<file path="config.mk">
export PLATFORM = ihp-sg13g2
export DESIGN_NAME = inning_counter
export DESIGN_NICKNAME = d
export VERILOG_FILES = /design/src/rtl/inning_counter.sv
export SDC_FILE = /design/constraint.sdc
export NUM_CORES = 1
export LEC_CHECK = 0
export ABC_AREA = 1
export BUFFER_PORTS_ARGS = -buffer_cell sg13g2_buf_2
export CAP_MARGIN = 40
export CORE_AREA = 24 24 87 90
export CTS_CLUSTER_SIZE = 6
export DETAILED_ROUTE_END_ITERATION = 12
export DIE_AREA = 0 0 111 114
export GPL_TIMING_DRIVEN = 0
export HOLD_SLACK_MARGIN = 0.12
export PLACE_DENSITY = 0.63
export SLEW_MARGIN = 20
export SYNTH_ARGS = -nofsm -noshare
export SYNTH_HDL_FRONTEND = slang
export SYNTH_SLANG_ARGS = --single-unit
</file>
<file path="constraint.sdc">
create_clock -name clk -period 1.2 [get_ports clk]
set_input_delay 0.3 -clock clk [delete_from_list [all_inputs] [get_ports clk]]
set_output_delay 0.3 -clock clk [all_outputs]
set_load 0.02 [all_outputs]
</file>
<file path="src/rtl/inning_counter.sv">
`default_nettype none
// ============================================================================
//  Module      : inning_counter
//  Description : Half-inning / inning tracker for the scoreboard. Consumes the
//                three-out change pulse, advances top/bottom of each inning,
//                applies the end-of-game rules (home lead after the top of the
//                last inning, walk-off, decisive bottom half, draw at the
//                extra-inning cap) and drives the half LEDs, the one-digit
//                seven-segment inning display, the tens LED and game status.
//  Revision    : 1.0 - initial release
// ============================================================================
module inning_counter #(
  parameter int LAST_INNING = 9,
  parameter int MAX_INNING  = 12
) (
  input  logic       clk,
  input  logic       reset_n,
  input  logic       change_pulse,
  input  logic       home_lead,
  input  logic       tie,
  input  logic       new_game,
  output logic       top_led,
  output logic       bottom_led,
  output logic       game_over,
  output logic [3:0] inning,
  output logic [6:0] inning_seg,
  output logic       tens_led,
  output logic       adv_pulse,
  output logic       end_pulse
);

  // Inning thresholds narrowed to the width of the inning register.
  localparam logic [3:0] c_LAST_INNING = 4'(LAST_INNING);
  localparam logic [3:0] c_MAX_INNING  = 4'(MAX_INNING);
  localparam logic [3:0] c_FIRST       = 4'd1;
  localparam logic [3:0] c_TEN         = 4'd10;

  // Encoding 2'b11 is unused and recovers to TOP of the first inning.
  typedef enum logic [1:0] {
    S_TOP       = 2'b00,
    S_BOTTOM    = 2'b01,
    S_GAME_OVER = 2'b10
  } state_t;

  state_t     r_state;
  logic [3:0] r_inning;

  state_t     w_state_nxt;
  logic [3:0] w_inning_nxt;
  logic       w_adv_nxt;
  logic       w_end_nxt;
  logic       w_late;        // current inning is regulation-final or later
  logic       w_at_cap;      // no further extra inning is allowed
  logic [3:0] w_ones_nxt;
  logic [6:0] w_seg_nxt;

  // Active-high segment pattern (bit6..bit0 = a..g) for a decimal digit.
  function automatic logic [6:0] seg_encode(input logic [3:0] digit);
    logic [6:0] seg;
    case (digit)
      4'd0:    seg = 7'b1111110;
      4'd1:    seg = 7'b0110000;
      4'd2:    seg = 7'b1101101;
      4'd3:    seg = 7'b1111001;
      4'd4:    seg = 7'b0110011;
      4'd5:    seg = 7'b1011011;
      4'd6:    seg = 7'b1011111;
      4'd7:    seg = 7'b1110000;
      4'd8:    seg = 7'b1111111;
      4'd9:    seg = 7'b1111011;
      default: seg = 7'b0000000;
    endcase
    return seg;
  endfunction

  assign w_late   = (r_inning >= c_LAST_INNING);
  assign w_at_cap = (r_inning >= c_MAX_INNING);

  // Next half-inning state, inning number and event pulses.
  always_comb begin
    w_state_nxt  = r_state;
    w_inning_nxt = r_inning;
    w_adv_nxt    = 1'b0;
    w_end_nxt    = 1'b0;

    if (new_game) begin
      // Restart wins over any pending out pulse or walk-off, silently.
      w_state_nxt  = S_TOP;
      w_inning_nxt = c_FIRST;
    end else begin
      case (r_state)
        S_TOP: begin
          if (change_pulse) begin
            if (w_late && home_lead) begin
              // Home team already ahead: bottom half is not played.
              w_state_nxt = S_GAME_OVER;
              w_end_nxt   = 1'b1;
            end else begin
              w_state_nxt = S_BOTTOM;
              w_adv_nxt   = 1'b1;
            end
          end
        end

        S_BOTTOM: begin
          if (w_late && home_lead) begin
            // Walk-off: ends the game with or without the out pulse.
            w_state_nxt = S_GAME_OVER;
            w_end_nxt   = 1'b1;
          end else if (change_pulse) begin
            if ((w_late && !tie) || w_at_cap) begin
              // Visitor ahead after a late bottom half, or draw at the cap.
              w_state_nxt = S_GAME_OVER;
              w_end_nxt   = 1'b1;
            end else begin
              w_state_nxt  = S_TOP;
              w_inning_nxt = r_inning + 4'd1;
              w_adv_nxt    = 1'b1;
            end
          end
        end

        S_GAME_OVER: begin
          // Final inning is frozen until a restart.
          w_state_nxt  = S_GAME_OVER;
          w_inning_nxt = r_inning;
        end

        default: begin
          w_state_nxt  = S_TOP;
          w_inning_nxt = c_FIRST;
        end
      endcase
    end
  end

  // Ones digit of the next inning (range 1..15) for the display.
  assign w_ones_nxt = (w_inning_nxt >= c_TEN) ? (w_inning_nxt - c_TEN) : w_inning_nxt;
  assign w_seg_nxt  = seg_encode(w_ones_nxt);

  // State register with every output registered from its next value.
  always_ff @(posedge clk or negedge reset_n) begin
    if (!reset_n) begin
      r_state    <= S_TOP;
      r_inning   <= c_FIRST;
      top_led    <= 1'b1;
      bottom_led <= 1'b0;
      game_over  <= 1'b0;
      inning     <= c_FIRST;
      inning_seg <= 7'b0110000;
      tens_led   <= 1'b0;
      adv_pulse  <= 1'b0;
      end_pulse  <= 1'b0;
    end else begin
      r_state    <= w_state_nxt;
      r_inning   <= w_inning_nxt;
      top_led    <= (w_state_nxt == S_TOP);
      bottom_led <= (w_state_nxt == S_BOTTOM);
      game_over  <= (w_state_nxt == S_GAME_OVER);
      inning     <= w_inning_nxt;
      inning_seg <= w_seg_nxt;
      tens_led   <= (w_inning_nxt >= c_TEN);
      adv_pulse  <= w_adv_nxt;
      end_pulse  <= w_end_nxt;
    end
  end

endmodule
`default_nettype wire

</file>
==> results_dict.tcl, run 1 <==
set metrics [dict create \
    start_util_pct 41.51 \
    fin_skew_ps 4.119 \
    powerDensity_nw_per_um2 563.4 \
    irDropWorstVdd_v 0.004941 \
    path_clk_slew_ps 60 \
    failed_checks "negative setup slack" \
    h-tree-depth 2 \
    synth_top_area_cell "dfrbpq_1" \
    syn_avg_cell_area_um2 14.62 \
    synth.cell_area_um2 1579 \
    hold_viol 0 \
    cts_tree "done" \
    drt_first_pass_iters 4 \
    yosysSeqAreaShare_pct 52.76 \
    place_area_um2 1804 \
    row_count 16 \
    power_leakage_nw 116.8 \
    drv_cap 0 \
    worst_pin_slew_ps 219.1 \
    critical_path_required_ps 1270 \
    synth_nets 114 \
    post-place-ws_ps -214.8 \
    start_kind "flop" \
    crit_arrival_ps 1400 \
    layout_commonest_cell "buf_2" \
    drv_fanout 0 \
    synthCells 108 \
    viasPerCell 5.236 \
    die_w_um 111 \
    hpwl_um 2409 \
    coreArea_um2 3803 \
    drcViolationCount 0 \
    drive_above_1_share_pct 40.13 \
    die-area_um2 12650 \
    max_freq_mhz 756.7 \
    slew_viol_final 0 \
    worstSetupPathType "reg2reg" \
    root_buffer "buf_2" \
    num_vias 822 \
    nets 162 \
    drt-initial-drc-count 67 \
    critical_path_peak_fanout 4 \
    clk_path_buf_depth 2 \
    design_area_um2 2048 \
    status "complete, but fails checks" \
    port_buffers 22 \
    routed_wl_um 3228 \
    hp-class "in2reg" \
    gr-usage-all-layers_pct 3.829 \
    layout_common_cells "buf_2, inv_1, buf_1" \
    antenna_cells 0 \
    finalCritPeriodShare_pct 110.1 \
    antenna_found_initial 0 \
    slew_headroom_pct 91.26 \
    tap_cells 0 \
    area_delta_synth_final_pct 29.77 \
    tns_ps -736.1 \
    cp-end-kind "flop" \
    fin_util_pct 53.86 \
    ys_ff_latch 17 \
    clkLatencyLatePin_ps 190 \
    die_y_um 114 \
    grt_pass1_wl_um 5155 \
    rsz0062_at_grt "yes" \
    min_period_ps 1322 \
    ys_types 16 \
    grt_overflow 0 \
    setup_viol 7 \
    gp_congestion 0.5079 \
    cts.sinks 17 \
    ant_nets 0 \
    synth_warnings 1 \
    worst_slack_ps -121.6 \
    synth_top_cells_by_area "dfrbpq_1, nand2_1, inv_1" \
    cts_buffers 5 \
    num_io_pins 23 \
    grt_pass1_vias 825 \
    wl_per_cell_um 20.56 \
    synth_top_area_share_pct 52.76 \
    cts_hold_buf 0 \
    grt_max_degree 9 \
]
-- layer usage --
layer	track usage [%]	wire [um]	vias to the layer above
Metal1	-	-	451
Metal2	10.57	1838	359
Metal3	5.456	1348	12
Metal4	0	42	0
Metal5	0	0	-
-- final cells by class --
cell class	count	area, um^2
flip-flops and latches	17	841.9
repair buffers	41	341.1
inverters	21	128.8
multi-input cells	70	675.0
clock buffers	5	45.36
fillers	239	1755
clock inverters	3	16.33
-- path summary, 6_finish.rpt --
kind	slack (ps)	end	cells past startpoint	from
worst max-delay path	-120	inning_seg[3]	13	r_inning[1]
worst min register to register	390	tens_led	2	r_inning[3]
worst max register to register	-120	inning_seg[3]	13	r_inning[1]
min in group asynchronous	460	r_inning[3]	2	reset_n
worst min-delay path	270	adv_pulse	2	new_game
max in group asynchronous	450	inning_seg[2]	3	reset_n
-- repair_timing --
action,4_1_cts,5_1_grt
gates resized for setup,7,12
pin swaps,6,14
setup buffers,15,6
endpoints found under the setup margin,7,12
-- stage by stage --
| step | hold WS, ps | instances | power [mW] |
|---|---|---|---|
| 6_report | 273.7 | 157 | 1.154 |
| 5_1_grt | 254.4 | 157 | 1.207 |
| 4_1_cts | 254.3 | 156 | 1.156 |
| 3_5_place_dp | 385.1 | 133 | 0.9288 |
| 3_3_place_gp | 376.4 | 130 | 0.9238 |
| 2_1_floorplan | 352.7 | 108 | 0.8782 |
-- power by group --
group	switching, mW	internal [mW]
logic	0.0787	0.0480
registers	0.00809	0.799
clock network	0.130	0.0902
total	0.216	0.938
-- cells in the mapped netlist --
master / number
nand2_2: 10
or2_1: 1
a21oi_1: 10
nand4_1: 4
nor2b_2: 1
inv_1: 20
nand2b_1: 1
nor2b_1: 1
inv_4: 1
nand2_1: 19
nand3b_1: 1
dfrbpq_1: 17
nor2_1: 7
o21ai_1: 1
nand3_1: 11
nor2_2: 3
-- kinds of logic after synthesis --
kind of cell / Yosys count / share of synthesized area, %
flops: 17 / 52.76
compound gates: 11 / 6.322
buf+inv: 21 / 7.586
simple gates: 59 / 33.33
-- state kept, by name, summed over array words and instances (netlist names) --
signal / flops
inning_seg: 7
r_inning: 4
adv_pulse: 1
bottom_led: 1
end_pulse: 1
game_over: 1
tens_led: 1
top_led: 1
-- worst max-delay path, cell delays in order (launching register included) --
cell and delay, ps:
dfrbpq_2 210, inv_4 30, nand2_2 50, nand2_2 50
nand2_2 60, nand2_2 50, nand3_1 110, a21oi_2 100
nand2_2 80, o21ai_1 160, nand2_2 120, nand2_2 60
nand3_1 90, nand2_1 50
No activity file was read; power rests on OpenSTA's default activity.
==> inputs of run 2 (changes only) <==
--- a/config.mk
+++ b/config.mk
@@ -8,14 +8,18 @@
 export ABC_AREA = 1
 export BUFFER_PORTS_ARGS = -buffer_cell sg13g2_buf_2
 export CAP_MARGIN = 40
-export CORE_AREA = 24 24 87 90
+export CELL_PAD_IN_SITES_DETAIL_PLACEMENT = 1
+export CELL_PAD_IN_SITES_GLOBAL_PLACEMENT = 1
+export CORE_ASPECT_RATIO = 0.9
+export CORE_MARGIN = 24
+export CORE_UTILIZATION = 36
 export CTS_CLUSTER_SIZE = 6
 export DETAILED_ROUTE_END_ITERATION = 12
-export DIE_AREA = 0 0 111 114
 export GPL_TIMING_DRIVEN = 0
 export HOLD_SLACK_MARGIN = 0.12
-export PLACE_DENSITY = 0.63
+export PLACE_DENSITY = 0.72
 export SLEW_MARGIN = 20
 export SYNTH_ARGS = -nofsm -noshare
 export SYNTH_HDL_FRONTEND = slang
 export SYNTH_SLANG_ARGS = --single-unit
+export TNS_END_PERCENT = 1
==> run 2 against run 1 <==
The run still ends with negative setup slack unresolved. Global-route usage hardly changed. Critical path depth increased by 2. Via count is 1.5% lower. Register-to-register slack about the same. Core utilization is 2.9 points lower. Worst hold slack got worse by 5.1 ps. Sequential share of layout area is 0.47 points higher. Non-clock buffer count decreased by 2. Largest power group unchanged.
==> results_dict.tcl, run 2 (synthesis gave the netlist of run 1 again) <==
set metrics [dict create \
    die-area_um2 13050 \
    fin_hold_ws_ps 268.6 \
    start_util_pct 40.00 \
    regArea_um2 836.4 \
    routed_wl_um 3491 \
    cp-end-kind "flop" \
    clk_path_buf_depth 2 \
    die_y_um 110.8 \
    crit_arrival_ps 1390 \
    fin_util_pct 50.99 \
    worst_slack_ps -130.9 \
    die_w_um 117.8 \
    cp_slowest_cell "dfrbpq_2" \
    crit_top_cell "nand2_2" \
    layout_commonest_cell "buf_2" \
    cp-startpoint "r_inning[1]" \
    hold_viol 0 \
    cts.sinks 17 \
    area_delta_synth_final_pct 27.47 \
    powerDensity_nw_per_um2 603.9 \
    h-tree-depth 2 \
    antenna_found_initial 0 \
    worstSetupPathType "reg2reg" \
    slew_viol_final 0 \
    root_buffer "buf_4" \
    regMostFlops "inning_seg" \
    row_count 15 \
    tap_cells 0 \
    finalNonFillerCells 155 \
    num_vias 810 \
    drt_first_pass_iters 4 \
    hpwl_um 2748 \
    switching_share_pct 17.06 \
    path_depth 15 \
    cts_tree "done" \
    intPower_mw 1.008 \
    grt_pass1_wl_um 5421 \
    viasPerCell 5.226 \
    drv_cap 0 \
    antenna_cells 0 \
    r2r_cells 15 \
    critical_path_peak_fanout 4 \
    path_clk_slew_ps 40 \
    setup_viol 7 \
    grt_overflow 0 \
    drt-initial-drc-count 62 \
    r2r-start "r_inning[1]" \
    start_kind "flop" \
    drv_fanout 0 \
    reg_top3 "inning_seg (7), r_inning (4)" \
    failed_checks "negative setup slack" \
    finalCritPeriodShare_pct 110.9 \
    r2r_end "inning_seg[5]" \
    status "complete, but fails checks" \
    critical_path_required_ps 1260 \
    path_cells "inv_4, nand2_2, buf_1, buf_1, nand3_1, a21oi_1, nand2_1, nand2_1, nand2_1, nand2_2, o21ai_1, nand2_2, nand2_2, nand3_1, inv_1" \
    place_area_um2 1794 \
    clkPwrFrac_pct 23.3 \
    drive_above_1_share_pct 32.26 \
    critPathCapture "inning_seg[5]" \
    dp.cells 132 \
    nets 160 \
    grt_pass1_vias 856 \
    rsz0062_at_grt "yes" \
    seqPwrFrac_pct 66.7 \
    wl_per_cell_um 22.52 \
    gp_congestion 0.5173 \
    design_area_um2 2012 \
    multi_input_comb_area_um2 640.5 \
    crit_family "simple AND/OR/NAND/NOR gates" \
    irDropWorstVdd_v 0.002844 \
    port_buffers 22 \
    grt_max_degree 9 \
    num_io_pins 23 \
    min_period_ps 1331 \
    power_leakage_nw 113.1 \
    cts_hold_buf 0 \
    path_buf_inv 4 \
    max_freq_mhz 751.4 \
    cts_buffers 5 \
    gr-usage-all-layers_pct 3.809 \
    largest_reg_flops 7 \
    slew_headroom_pct 91.64 \
    final.fill_count 295 \
    drcViolationCount 0 \
    worst_pin_slew_ps 209.5 \
    p_comb_share_pct 10.0 \
    r2r_setup_slack_ps -130 \
    layout_common_cells "buf_2, inv_1, nand2_1, buf_1, dfrbpq_1" \
    fin_skew_ps 2.273 \
    cpPeakStageDelay_ps 200 \
    ant_nets 0 \
    tns_ps -804.9 \
    coreArea_um2 3946 \
    clkLatencyLatePin_ps 180 \
    p_switching_mw 0.2073 \
    hp-class "in2reg" \
]
[run 2: final cells by class]
class,count,area share [%]
multi-input combinational,70,31.83
inverter,21,6.132
sequential,17,41.57
clock inverter,3,0.8115
clock buffer,5,3.607
timing repair buffer,39,16.05
[run 2: power groups by stage]
stage          Sequential [mW]  Clock (mW)  Combinational, mW
6_report                 0.811       0.283              0.122
5_1_grt                  0.812       0.315              0.137
4_1_cts                  0.811       0.293              0.121
3_5_place_dp             0.819           0              0.110
3_3_place_gp             0.819           0              0.106
2_1_floorplan            0.831           0             0.0467
[run 2: timing repair]
action                                  in CTS  in global routing
setup buffers                               10                  5
endpoints found under the setup margin       7                  9
resized for setup                            5                  2
gates cloned                                 0                  0
pin swaps                                    5                  4
[run 2: worst min-delay path by stage]
stage / startpoint / end / slack [ps] / cells after the start
floorplan: new_game / adv_pulse / 350 / 1
global placement: game_over / game_over / 380 / 2
detailed placement: game_over / game_over / 410 / 2
CTS: new_game / adv_pulse / 260 / 2
global route: new_game / adv_pulse / 260 / 2
finish: new_game / adv_pulse / 270 / 2
[run 2: through the flow]
step / power [mW] / setup slack (ps)
after floorplan: 0.8778 / -41.57
after global placement: 0.9248 / -242.8
after detailed placement: 0.9295 / -282.7
final: 1.215 / -130.9
after CTS: 1.224 / -114.8
after global routing: 1.264 / -314.1
[run 2: layer usage]
metal	wire length [um]	global-route usage (%)	share of wire (%)
Metal5	0	0	0
Metal4	0	0	0
Metal2	2044	9.714	59
Metal3	1446	5.961	41
